<file path="config.mk">
export PLATFORM = ihp-sg13g2
export DESIGN_NAME = correlator_sequencer
export DESIGN_NICKNAME = d
export VERILOG_FILES = /design/src/rtl/correlator_sequencer.sv
export SDC_FILE = /design/constraint.sdc
export NUM_CORES = 1
export LEC_CHECK = 0
export BUFFER_PORTS_ARGS = -buffer_cell sg13g2_buf_2
export CAP_MARGIN = 25
export CORE_MARGIN = 24
export CORE_UTILIZATION = 45
export CTS_BUF_LIST = sg13g2_buf_4
export DETAILED_ROUTE_END_ITERATION = 7
export GPL_TIMING_DRIVEN = 0
export PLACE_DENSITY = 0.82
export SYNTH_ARGS = -nofsm -noshare
export SYNTH_HDL_FRONTEND = slang
export SYNTH_SLANG_ARGS = --single-unit
</file>
<file path="constraint.sdc">
create_clock -name clk -period 2.1 [get_ports clk]
set_clock_uncertainty 0.2 [all_clocks]
set_input_delay 0.105 -clock clk [delete_from_list [all_inputs] [get_ports clk]]
set_output_delay 0.105 -clock clk [all_outputs]
set_load 0.02 [all_outputs]
</file>
<file path="src/rtl/correlator_sequencer.sv">
// Sequencer that turns a stream of hit addresses into CLEAR/ACCUM/FINISH commands
// for the correlator block, waits for its best-sum result and holds it for a consumer.
module correlator_sequencer #(
  parameter int TIMEOUT  = 64,
  parameter int MAX_HITS = 48
) (
  input  logic        clk,
  input  logic        arst_n,
  input  logic        hit_valid,
  output logic        hit_ready,
  input  logic [5:0]  hit_addr,
  input  logic        hit_last,
  output logic [1:0]  cmd_o,
  output logic [5:0]  addr_o,
  input  logic [26:0] max_sum_i,
  input  logic [7:0]  max_sumid_i,
  input  logic        max_sum_valid_i,
  output logic        res_valid,
  input  logic        res_ready,
  output logic [26:0] res_sum,
  output logic [7:0]  res_id,
  output logic [5:0]  res_nhits,
  output logic [1:0]  res_flags,
  output logic        busy,
  output logic [15:0] evt_count
);

  localparam int          TW      = $clog2(TIMEOUT + 1);
  localparam logic [5:0]  MAX_CNT = 6'(MAX_HITS);

  typedef enum logic [2:0] {
    S_IDLE, S_CLEAR, S_ACCUM, S_FINISH, S_WAIT, S_HOLD
  } state_t;

  typedef enum logic [1:0] {
    CMD_NOP    = 2'b00,
    CMD_CLEAR  = 2'b01,
    CMD_ACCUM  = 2'b10,
    CMD_FINISH = 2'b11
  } cmd_t;

  state_t        state, state_next;
  cmd_t          cmd_d;
  logic          rst_meta, rst_n;
  logic          transfer, issue;
  logic [5:0]    hit_cnt;
  logic [TW-1:0] tcnt;

  // NOTE: reset asserts asynchronously but releases through two flops, so every
  // downstream flop leaves reset on the same clean edge.
  always_ff @(posedge clk or negedge arst_n) begin
    if (!arst_n) {rst_n, rst_meta} <= 2'b00;
    else         {rst_n, rst_meta} <= {rst_meta, 1'b1};
  end

  // NOTE: sequential state only ever uses <=, so every flop samples pre-edge values.
  always_ff @(posedge clk or negedge rst_n) begin
    if (!rst_n) state <= S_IDLE;
    else        state <= state_next;
  end

  assign transfer = hit_valid && hit_ready;
  assign issue    = transfer && (hit_cnt < MAX_CNT);

  // NOTE: each combinational block assigns a default first so no path infers a latch.
  always_comb begin
    state_next = state;
    case (state)
      S_IDLE:   if (hit_valid) state_next = S_CLEAR;
      S_CLEAR:  state_next = S_ACCUM;
      S_ACCUM:  if (transfer && hit_last) state_next = S_FINISH;
      S_FINISH: state_next = S_WAIT;
      S_WAIT:   if (max_sum_valid_i || tcnt == '0) state_next = S_HOLD;
      S_HOLD:   if (res_ready) state_next = S_IDLE;
      default:  state_next = S_IDLE;
    endcase
  end

  // Commands are registered, so each one appears on cmd_o the cycle after the
  // state that produced it; this keeps the last ACCUM ahead of FINISH.
  always_comb begin
    hit_ready = 1'b0;
    res_valid = 1'b0;
    busy      = (state != S_IDLE);
    cmd_d     = CMD_NOP;
    case (state)
      S_CLEAR:  cmd_d = CMD_CLEAR;
      S_ACCUM: begin
        hit_ready = 1'b1;
        if (issue) cmd_d = CMD_ACCUM;
      end
      S_FINISH: cmd_d = CMD_FINISH;
      S_HOLD:   res_valid = 1'b1;
      default:  cmd_d = CMD_NOP;
    endcase
  end

  always_ff @(posedge clk or negedge rst_n) begin
    if (!rst_n) begin
      cmd_o     <= CMD_NOP;
      addr_o    <= '0;
      hit_cnt   <= '0;
      res_flags <= '0;
      tcnt      <= '0;
      res_sum   <= '0;
      res_id    <= '0;
      evt_count <= '0;
    end else begin
      cmd_o <= cmd_d;
      if (issue) addr_o <= hit_addr;
      case (state)
        S_CLEAR: begin
          hit_cnt   <= '0;
          res_flags <= '0;
        end
        S_ACCUM: begin
          if (issue)         hit_cnt      <= hit_cnt + 6'd1;
          else if (transfer) res_flags[1] <= 1'b1;
        end
        S_FINISH: tcnt <= TW'(TIMEOUT);
        S_WAIT: begin
          if (tcnt != '0) tcnt <= tcnt - 1'b1;
          // A strobe arriving on the expiry cycle still wins over the timeout.
          if (max_sum_valid_i) begin
            res_sum <= max_sum_i;
            res_id  <= max_sumid_i;
          end else if (tcnt == '0) begin
            res_sum      <= '0;
            res_id       <= 8'hFF;
            res_flags[0] <= 1'b1;
          end
        end
        S_HOLD: if (res_ready) evt_count <= evt_count + 16'd1;
        default: ;
      endcase
    end
  end

  assign res_nhits = hit_cnt;

endmodule

</file>
# Word-level counts from Yosys, hierarchy flattened
# Cells that the tools add are included.
# W data, S select, Z words.
dict set report op_classes {
  addsub 3
  n_lt_le_gt_ge 1
  n_eq_ne 15
  muxes 23
  n_reduce_logical 19
}
# operator count
set ops {}
lappend ops {{$mux W27} 2}
lappend ops {{$ne A2 B2 Y1 const B} 10}
lappend ops {{$pmux W3 S6} 1}
lappend ops {{$add A16 B1 Y16 const B} 1}
lappend ops {{$mux W8} 2}
lappend ops {{$pmux W7 S2} 1}
lappend ops {{$mux W3} 4}
lappend ops {{$pmux W6 S2} 1}
lappend ops {{$reduce_and A2 Y1} 4}
lappend ops {{$reduce_bool A2 Y1} 4}
lappend ops {{$logic_not A7 Y1} 1}
lappend ops {{$mux W7} 1}
lappend ops {{$reduce_bool A7 Y1} 1}
lappend ops {{$sub A7 B1 Y7 const B} 1}
lappend ops {{$add A6 B1 Y6 const B} 1}
lappend ops {{$eq A3 B2 Y1 const B} 2}
lappend ops {{$eq A3 B3 Y1 const B} 2}
lappend ops {{$lt A6 B6 Y1 const B} 1}
lappend ops {{$mux W1} 6}
lappend ops {{$mux W6} 1}
lappend ops {{$pmux W2 S3} 1}
lappend ops {{$reduce_and A3 Y1} 2}
lappend ops {{$pmux W1 S2} 2}
lappend ops {{$reduce_and A4 Y1} 1}
lappend ops {{other kinds (6)} 8}
dict set report word_totals {
  ff_bits 79
  out_inout_bits 70
  word_cells 73
}

# Longest topological paths before layout
# Gate-level depths: netlist of the first run.
dict set report logic_depth {
  depth_word 6
  ltp_mapped 7
}

# Worst setup path before layout of the first run
# OpenSTA, ideal clock, no wires.
dict set report synth_timing {
  path_kind {reg-to-reg}
  start {register evt_count[1]}
  end {register evt_count[14]}
  setup_ps 125
  arrival_ps 1011
  t_required_ps 1775
  path_slack_ps 764
  path_stages_with_launch 5
  period_less_slack_ps 1336
  cell_sequence {dfrbpq_1 -> nand4_1 -> nor4_2 -> nand4_1 -> xnor2_1}
}
dict set report synth_via {
  elab_chain_cells 1
}
# item line_no
set synth_lines {}
lappend synth_lines {{start: declaration} 25} ;# output logic [15:0] evt_count
lappend synth_lines {{start signal: assignment} 133} ;# S_HOLD: if (res_ready) evt_count <= evt_count + 16'd1;
lappend synth_lines {{$add A16 B1 Y16} 133}
# Every way passes these cells.
# A chain may end at the register's enable or synchronous reset.

# Worst setup path after layout of the first run
dict set report layout_timing {
  start {register state[2]}
  end {register res_sum[5]}
}
dict set report layout_via {
  elab_chain_cells 2
}
# item line_no
set layout_lines {}
lappend layout_lines {{start: declaration} 42} ;# state_t state, state_next;
lappend layout_lines {{start signal: assignment} 59} ;# else state <= state_next;
lappend layout_lines {{$eq A3 B3 Y1} 111} ;# case (state)
lappend layout_lines {{$reduce_and A2 Y1 (no line)} -}
lappend layout_lines {{end signal: assignment} 125} ;# res_sum <= max_sum_i;
lappend layout_lines {{end: declaration} 20} ;# output logic [26:0] res_sum,
# Every way passes these cells.

==> results of run 1 <==
-- cell usage in the layout, fill, tap and decap left out, drive strengths merged --
cell type / n
nand4: 9
a221oi: 2
nand3: 8
nor2b: 3
buf: 166
xnor2: 17
mux2: 9
nand2b: 13
or2: 3
and3: 2
or3: 1
o21ai: 44
nor3: 5
and4: 4
dlygate4sd3: 48
xor2: 4
inv: 50
tiehi: 1
nor2: 12
nand2: 41
dfrbpq: 79
a21oi: 5
nor4: 4
a21o: 3
and2: 11
or4: 1
-- cells by family (layout without fill, tap and decap cells) --
logic type                Yosys count  count (layout)  share of synthesized area (%)
buffers and inverters              58             264                           5.93
DFF                                79              79                           61.4
and+or+nand+nor                   117             117                           16.9
xor gates and xnor gates           21              21                           4.84
other                               1               1                          0.115
muxes                               9               9                           2.59
AOI/OAI and AO/OA                  54              54                           8.21
-- worst paths after layout --
| path | start | endpoint | slack [ns] | cells after the start |
|---|---|---|---|---|
| hold reg to reg | evt_count[15] | evt_count[15] | 0.08 | 1 |
| min in group asynchronous | arst_n | rst_meta | 0.15 | 2 |
| setup reg to reg | state[2] | res_sum[5] | 0.21 | 10 |
| hold / removal | evt_count[15] | evt_count[15] | 0.08 | 1 |
| max in group asynchronous | rst_n | res_sum[15] | 0.56 | 4 |
| setup / recovery | state[2] | res_sum[5] | 0.21 | 10 |
-- per-stage QoR --
stage	setup TNS, ns	hold slack [ns]	util (%)
6_report	0	0.0783	63.9
5_1_grt	0	0.102	63.9
4_1_cts	0	0.0844	63.9
3_5_place_dp	0	-0.0137	56.2
3_3_place_gp	-18.07	-0.0125	54.9
2_1_floorplan	0	-0.0164	-
-- report_power, final --
group          internal (mW)  total, mW  switching [mW]
combinational          0.679       1.55           0.867
sequential              2.74       2.96           0.219
clock                  0.296      0.628           0.332
total                   3.72       5.14            1.42
-- routing by layer --
metal   track usage (%)  routed length (um)  vias to the layer above
Metal5                0                   0                        -
Metal4                0                 263                        0
Metal3             10.8                6200                       68
Metal2             19.3                8330                     1415
Metal1                -                   -                     1576
-- registers in the layout, indices dropped and copies added (netlist names) --
register,count
res_id,8
state,3
rst_meta,1
evt_count,16
res_nhits,6
res_flags,2
cmd_o,2
res_sum,27
tcnt,7
addr_o,6
rst_n,1
-- final cells by class --
class                   count  area, sq um
fillers                   636         4830
flip-flops and latches     79         3870
multi-input cells         201         2050
repair buffers            188         2010
inverters                  49          267
clock buffers              17          247
plain buffers               9          107
tie cells                   1         7.26
clock inverters             1         5.44
-- worst max-delay path, stage by stage, from the launching register on --
cell and delay (ns):
dfrbpq_1 0.24, nand2b_1 0.08, buf_4 0.10, nand2b_1 0.08
buf_2 0.10, buf_1 0.18, nor2_2 0.11, buf_1 0.24
buf_8 0.14, buf_1 0.17, o21ai_1 0.12
==> key figures, run 1 <==
Critical path
  – CP Launch Type: flop
  – CP Class: reg2reg
  – CP Capture Type: flop
  – CP arrival: 1.85 ns
  – CP max FO: 8
  – Critical Path RT: 2.05 ns

Global route
  – Grt ovf: 0
  – Tot GR Track Use: 7.30%
  – First-pass GRT wire length: 23000 um
  – Largest net degree at the start of global routing: 17
  – Number of global-route vias before repair: 3218
  – Initial antenna violation count: 0

Yosys
  – Post-Synthesis Cells: 339
  – Post-synthesis cell type count: 32
  – Post-synth top area share: 61.4%
  – Synth Area per Inst: 18.6 sq um
  – Synth Flop Type: dfrbpq_1
  – Sequential share of the synthesized area: 61.4%
  – Largest area contributor in the netlist: dfrbpq_1
  – Syn_nets: 386
  – Cells taking the most area after synthesis: dfrbpq_1, o21ai_1, nand2_1, inv_1, xnor2_1
  – Ys Warns: 1
  – Most instantiated cells after synthesis: dfrbpq_1, inv_1, o21ai_1, nand2_1, xnor2_1
  – Post-Syn Area: 6300 sq um
  – Most numerous cell in the Yosys netlist: dfrbpq_1
  – Synthesized flop and latch total: 79

Power and ir drop
  – Leak: 369 nW
  – Tot Pwr: 5.14 mW
  – Worst vdd ir: 13.0 mV
  – PD cells: 600 nW/um^2

Routing
  – DR vias/cell: 5.61
  – Antenna Violating Nets Remaining: 0
  – Drt pass-1 iters: 4
  – Drt drc: 0
  – Vias after detailed routing: 3059
  – Final wirelength: 14800 um
  – Routed len/inst: 27.1 um
  – Iteration-0 DRC Markers: 145

Floorplan
  – Chip width: 166 um
  – Die area: 27700 sq um
  – Initial Util: 47.0%
  – DIE HEIGHT: 166 um
  – Core area: 13400 sq um
  – Boundary Pins: 117
  – Tap Cells: 0
  – Row count: 30

Timing
  – RSZ-0062 raised after global routing: false
  – Slew of the pin with the lowest slew margin: 0.350 ns
  – PnR worst setup slack: 0.205 ns
  – Tmin final: 1.89 ns
  – Fin. Hold Viols: 0
  – Slew Viols, Final: 0
  – Max Fclk: 0.528 GHz
  – Tcrit/Tclk final: 90.2%
  – Slew HR: 86.0%
  – # setup viols final: 0
  – Pins over their fanout limit: 1

Finish
  – Share of cells above drive strength 1: 26.2%
  – ANT cells: 0
  – Post-Layout Cell Count: 545
  – Final instance area: 8560 sq um
  – Area Growth Syn to Fin: 35.9%
  – Nets: 593

Clock tree
  – Hold Buf Count CTS: 48
  – Later-pin clock latency in the skew report: 0.28 ns
  – PostCTS Resize Cnt: 0
  – CTS buffer count: 17
  – CTS root buf: buf_4
  – CTS tree: built
  – # Post-CTS Setup Buffers: 0
  – H-tree Lvls: 4
  – Clk pin slew, worst setup/hold paths: 0.05 ns
  – Clock Path Buffers: 2
  – Clock sink total: 79

Min path
  – HP Class: reg2reg

Placement
  – Placed Area: 7530 sq um
  – IO buf count: 116
  – Placed cells: 479
  – Detail Placement HPWL: 11100 um
  – Routability congestion estimate: 0.560
  – DP Worst Slack: 0.239 ns

Status
  – Failing checks: max-fanout violations
  – Status: finished, violations left

Job
  – Max Cap Violations: 0
(Power assumes the default switching activity.)
==> run 2: changes to the inputs <==
--- a/config.mk
+++ b/config.mk
@@ -9,7 +9,6 @@
 export CAP_MARGIN = 25
 export CORE_MARGIN = 24
 export CORE_UTILIZATION = 45
-export CTS_BUF_LIST = sg13g2_buf_4
 export DETAILED_ROUTE_END_ITERATION = 7
 export GPL_TIMING_DRIVEN = 0
 export PLACE_DENSITY = 0.82
==> key figures, run 2 (synthesis results as in run 1) <==
Status
  – Status: finished, violations left
  – Failing checks: max-fanout violations

Routing
  – Drt pass-1 iters: 4
  – Routed len/inst: 27.1 um
  – Drt drc: 0
  – Metal3 wire len: 6160 um
  – Vias after detailed routing: 3015
  – Antenna Violating Nets Remaining: 0
  – Final wirelength: 14800 um
  – DR vias/cell: 5.51
  – Iteration-0 DRC Markers: 150
  – WL Metal4: 347 um
  – Detailed-routing wirelength on Metal2: 8330 um

Timing
  – Slew of the pin with the lowest slew margin: 0.338 ns
  – Slew HR: 86.5%
  – Fin Hold WS: 0.0748 ns
  – Pins over their fanout limit: 1
  – Setup TNS: 0 ns
  – Slew Viols, Final: 0
  – Max Fclk: 0.532 GHz
  – Tmin final: 1.88 ns
  – # setup viols final: 0
  – RSZ-0062 raised after global routing: false
  – PnR worst setup slack: 0.219 ns
  – Fin. Hold Viols: 0
  – Tcrit/Tclk final: 89.6%

Clock tree
  – Clk pin slew, worst setup/hold paths: 0.03 ns
  – H-tree Lvls: 4
  – Clock Path Buffers: 2
  – CTS root buf: buf_4
  – Clock sink total: 79
  – Later-pin clock latency in the skew report: 0.33 ns
  – CTS tree: built
  – PostCTS Resize Cnt: 0
  – CTS buffer count: 17

Finish
  – Fillers: 619
  – Final core utilization: 65.3%
  – ANT cells: 0
  – Max FFs per register: 27
  – Share of cells above drive strength 1: 26.1%
  – Largest registers: res_sum (27), evt_count (16), res_id (8)
  – Commonest non-fill, non-tap cell in the layout: buf_2
  – Area Growth Syn to Fin: 38.7%
  – Largest reg by FF count: res_sum
  – Nets: 595
  – Most frequent cells in the layout: buf_2, dfrbpq_1, inv_1, dlygate4sd3_1, o21ai_1

Critical path
  – CP arrival: 1.88 ns
  – CP Launch Type: flop
  – CP max stage delay: 0.24 ns
  – CP Class: reg2reg
  – CP max FO: 8
  – Cells along the critical path: nand2b_1, buf_4, nand2b_1, buf_2, buf_1, nor2_2, buf_1, buf_8, buf_1, o21ai_1
  – CP dominant cell by count: buf_1
  – Critical Path RT: 2.10 ns
  – Slowest CP cell: buf_1
  – CP Capture Type: flop

Placement
  – IO buf count: 116
  – Routability congestion estimate: 0.560
  – DP Worst Slack: 0.239 ns
  – Detail Placement HPWL: 11100 um

Floorplan
  – Initial Util: 47.0%
  – Row count: 30
  – Chip width: 166 um
  – Tap Cells: 0
  – Die area: 27700 sq um
  – Core area: 13400 sq um
  – DIE HEIGHT: 166 um
  – Boundary Pins: 117

Power and ir drop
  – Worst vdd ir: 8.70 mV
  – Leak: 365 nW
  – PD cells: 628 nW/um^2

Min path
  – HP Class: reg2reg

Global route
  – First-pass GRT wire length: 23100 um
  – Tot GR Track Use: 7.36%
  – Largest net degree at the start of global routing: 17
  – Number of global-route vias before repair: 3230
  – Grt ovf: 0
  – Initial antenna violation count: 0

Job
  – Max Cap Violations: 0
[run 2: cell types whose count changed in the layout (fill, tap and decap cells not counted), sizes merged]
| cell | delta |
|---|---|
| dlygate4sd3 | +2 |
[run 2: final cells by class]
type	instances	area [sq um]	area share, %
buffer	9	107	1.22
clock inverter	1	5.44	0.0623
multi-input combinational	201	2050	23.4
clock buffer	17	392	4.48
sequential	79	3870	44.3
inverter	49	267	3.05
timing repair buffer	190	2040	23.4
tie	1	7.26	0.0830
[run 2: through the flow]
stage / cell area (sq um) / instances / power [mW]
final: 8740 / 547 / 5.49
after global routing: 8740 / 547 / 5.77
after CTS: 8720 / 546 / 5.51
after detailed placement: 7530 / 479 / 4.44
after global placement: 7350 / 455 / 4.35
after floorplan: 6300 / 339 / 3.81
[run 2: final timing paths]
path | depth (start not counted) | end | start | slack (ns)
max | 10 | res_sum[5] | state[2] | 0.22
min | 1 | evt_count[15] | evt_count[15] | 0.07
max reg2reg | 10 | res_sum[5] | state[2] | 0.22
min reg2reg | 1 | evt_count[15] | evt_count[15] | 0.07
max in group asynchronous | 4 | res_id[1] | rst_n | 0.57
min in group asynchronous | 2 | rst_n | arst_n | 0.11
[run 2: routing by layer]
metal / GRT usage, % / vias to the layer above / part of all wire, %
Metal5: 0 / - / 0
Metal3: 10.9 / 60 / 41
Metal2: 19.3 / 1373 / 56
Metal1: - / 1582 / -
Metal4: 0.128 / 0 / 2.3
[run 2: power breakdown]
| part | switching (mW) | internal (mW) | total (mW) |
|---|---|---|---|
| Clock | 0.378 | 0.574 | 0.952 |
| Combinational | 0.867 | 0.702 | 1.57 |
| Sequential | 0.220 | 2.75 | 2.97 |
| Total | 1.46 | 4.03 | 5.49 |
[run 2: critical path: cells and delay by family, from the launching register on]
| family | cells | cell delay, ns |
|---|---|---|
| buffers and inverters | 6 | 0.94 |
| AOI/OAI and AO/OA | 1 | 0.12 |
| DFF | 1 | 0.23 |
| and+or+nand+nor | 3 | 0.27 |
[run 2: what timing repair did]
action,CTS,global route
hold buffers,49,1
setup buffers,0,0
endpoints found under the hold margin,59,1
==> run 3: changes to the inputs <==
--- a/config.mk
+++ b/config.mk
@@ -11,7 +11,7 @@
 export CORE_UTILIZATION = 45
 export DETAILED_ROUTE_END_ITERATION = 7
 export GPL_TIMING_DRIVEN = 0
-export PLACE_DENSITY = 0.82
+export PLACE_DENSITY = 0.85
 export SYNTH_ARGS = -nofsm -noshare
 export SYNTH_HDL_FRONTEND = slang
 export SYNTH_SLANG_ARGS = --single-unit
==> constraint.sdc (replaced) <==
create_clock -name clk -period 1.6 [get_ports clk]
set_clock_uncertainty 0.2 [all_clocks]
set_input_delay 0.08 -clock clk [delete_from_list [all_inputs] [get_ports clk]]
set_output_delay 0.08 -clock clk [all_outputs]
set_load 0.02 [all_outputs]
==> key figures, run 3 (synthesis results as in run 1) <==
Finish
  – Final instance area: 8960 sq um
  – Most frequent cells in the layout: buf_2, dfrbpq_1, dlygate4sd3_1
  – Largest reg by FF count: res_sum
  – ANT cells: 0
  – Commonest non-fill, non-tap cell in the layout: buf_2
  – Nets: 600
  – Area Growth Syn to Fin: 42.3%
  – Max FFs per register: 27
  – Largest registers: res_sum (27), evt_count (16), res_id (8)
  – Share of cells above drive strength 1: 27.0%

Routing
  – WL Metal4: 395 um
  – Drt pass-1 iters: 4
  – Vias after detailed routing: 3144
  – Antenna Violating Nets Remaining: 0
  – Detailed-routing wirelength on Metal2: 9170 um
  – Final wirelength: 15700 um
  – Routed len/inst: 27.7 um
  – DR vias/cell: 5.55
  – Drt drc: 0
  – Metal3 wire len: 6090 um
  – Iteration-0 DRC Markers: 193

Floorplan
  – Core area: 13400 sq um
  – Die area: 27700 sq um
  – Initial Util: 47.0%
  – DIE HEIGHT: 166 um
  – Chip width: 166 um
  – Tap Cells: 0
  – Row count: 30
  – Boundary Pins: 117

Clock tree
  – Clock sink total: 79
  – Clock Path Buffers: 2
  – CTS buffer count: 17
  – CTS root buf: buf_4
  – CTS tree: built
  – Later-pin clock latency in the skew report: 0.33 ns
  – Clk pin slew, worst setup/hold paths: 0.04 ns
  – H-tree Lvls: 4

Power and ir drop
  – Clock network power share: 18.8%
  – Sequential share of power: 52.7%
  – Leak: 353 nW
  – Tot Pwr: 7.40 mW
  – Sw frac: 27.0%
  – Net Sw Power: 2.00 mW
  – PD cells: 825 nW/um^2
  – Comb pwr share: 28.5%
  – Worst vdd ir: 16.8 mV
  – Power Internal: 5.40 mW

Critical path
  – CP arrival: 1.54 ns
  – Origin of the critical flop-to-flop path: state[1]
  – CP Launch Type: flop
  – Critical path origin: state[1]
  – CP Class: reg2reg
  – R2R cell count: 6
  – Critical Path RT: 1.61 ns
  – Crit path to: addr_o[0]
  – CP max FO: 8
  – CP Capture Type: flop
  – Reg-to-reg slack, setup: 0.07 ns
  – FF-to-FF End: addr_o[0]

Global route
  – Grt ovf: 0
  – GR Layer Usage Metal3: 10.6%
  – Largest net degree at the start of global routing: 17
  – GRT Max-Usage Layer: Metal2
  – Number of global-route vias before repair: 3307
  – Metal2 usage: 21.4%
  – First-pass GRT wire length: 24100 um
  – Tot GR Track Use: 7.71%
  – Initial antenna violation count: 0
  – Metal4 usage: 0.0638%

Timing
  – Fin. Hold Viols: 0
  – Slew Viols, Final: 0
  – Tmin final: 1.53 ns
  – Max Fclk: 0.655 GHz
  – Tcrit/Tclk final: 95.4%
  – Slew of the pin with the lowest slew margin: 0.279 ns
  – Slew HR: 88.9%
  – # setup viols final: 0
  – Pins over their fanout limit: 1
  – RSZ-0062 raised after global routing: false
  – Setup TNS: 0 ns

Status
  – Status: finished, violations left
  – Failing checks: max-fanout violations

Placement
  – IO buf count: 116
  – Routability congestion estimate: 0.577
  – Placed Area: 7520 sq um
  – Detail Placement HPWL: 11100 um

Min path
  – HP Class: in2async

Job
  – Max Cap Violations: 0
## run 3: power by group through the flow
stage | sequential (mW) | combinational (mW) | clock, mW
3_5_place_dp | 3.91 | 1.93 | 0
6_report | 3.90 | 2.11 | 1.39
4_1_cts | 3.88 | 2.07 | 1.42
2_1_floorplan | 4.20 | 0.803 | 0
5_1_grt | 3.96 | 2.29 | 1.50
3_3_place_gp | 3.90 | 1.80 | 0
## run 3: repair_timing
action                     4_1_cts  5_1_grt
gates resized for setup          7        5
hold endpoints to repair        61        0
setup buffers                    0        3
setup endpoints to repair       20       31
pin swaps                        0        4
hold buffers                    53        0
## run 3: final cells by class
cell class	count	area [sq um]
inverter	49	267
sequential	79	3870
clock buffer	31	494
fill	619	4430
timing repair buffer	195	2160
clock inverter	1	5.44
tie	1	7.26
buffer	9	107
multi-input combinational	201	2050
## run 3: stage by stage
| step | setup WS, ns | hold WS [ns] | utilization [%] | cells |
|---|---|---|---|---|
| after floorplan | 0.264 | -0.0244 | - | 339 |
| after global placement | 0.113 | -0.0120 | 54.9 | 455 |
| after detailed placement | -0.268 | -0.00947 | 56.2 | 478 |
| after CTS | 0.00590 | 0.0633 | 66.5 | 563 |
| after global routing | 0.00419 | 0.0531 | 67.0 | 566 |
| final | 0.0741 | 0.0767 | 67.0 | 566 |
## run 3: worst min path at each step
stage,endpoint,start
detailed placement,rst_n,rst_meta
global placement,rst_n,rst_meta
global route,rst_n,arst_n
finish,rst_n,arst_n
CTS,rst_n,arst_n
floorplan,rst_meta,arst_n
## run 3: worst max-delay path, cell delays in order (launching register included)
cell and delay [ns]:
dfrbpq_1 0.19, buf_1 0.11, buf_2 0.13, nand4_1 0.12
buf_1 0.13, mux2_1 0.14, dlygate4sd3_1 0.38
## run 3: per-layer routing
metal / vias up / share of wire (%)
Metal4: 0 / 2.5
Metal1: 1613 / -
Metal5: - / 0
Metal2: 1446 / 59
Metal3: 85 / 39
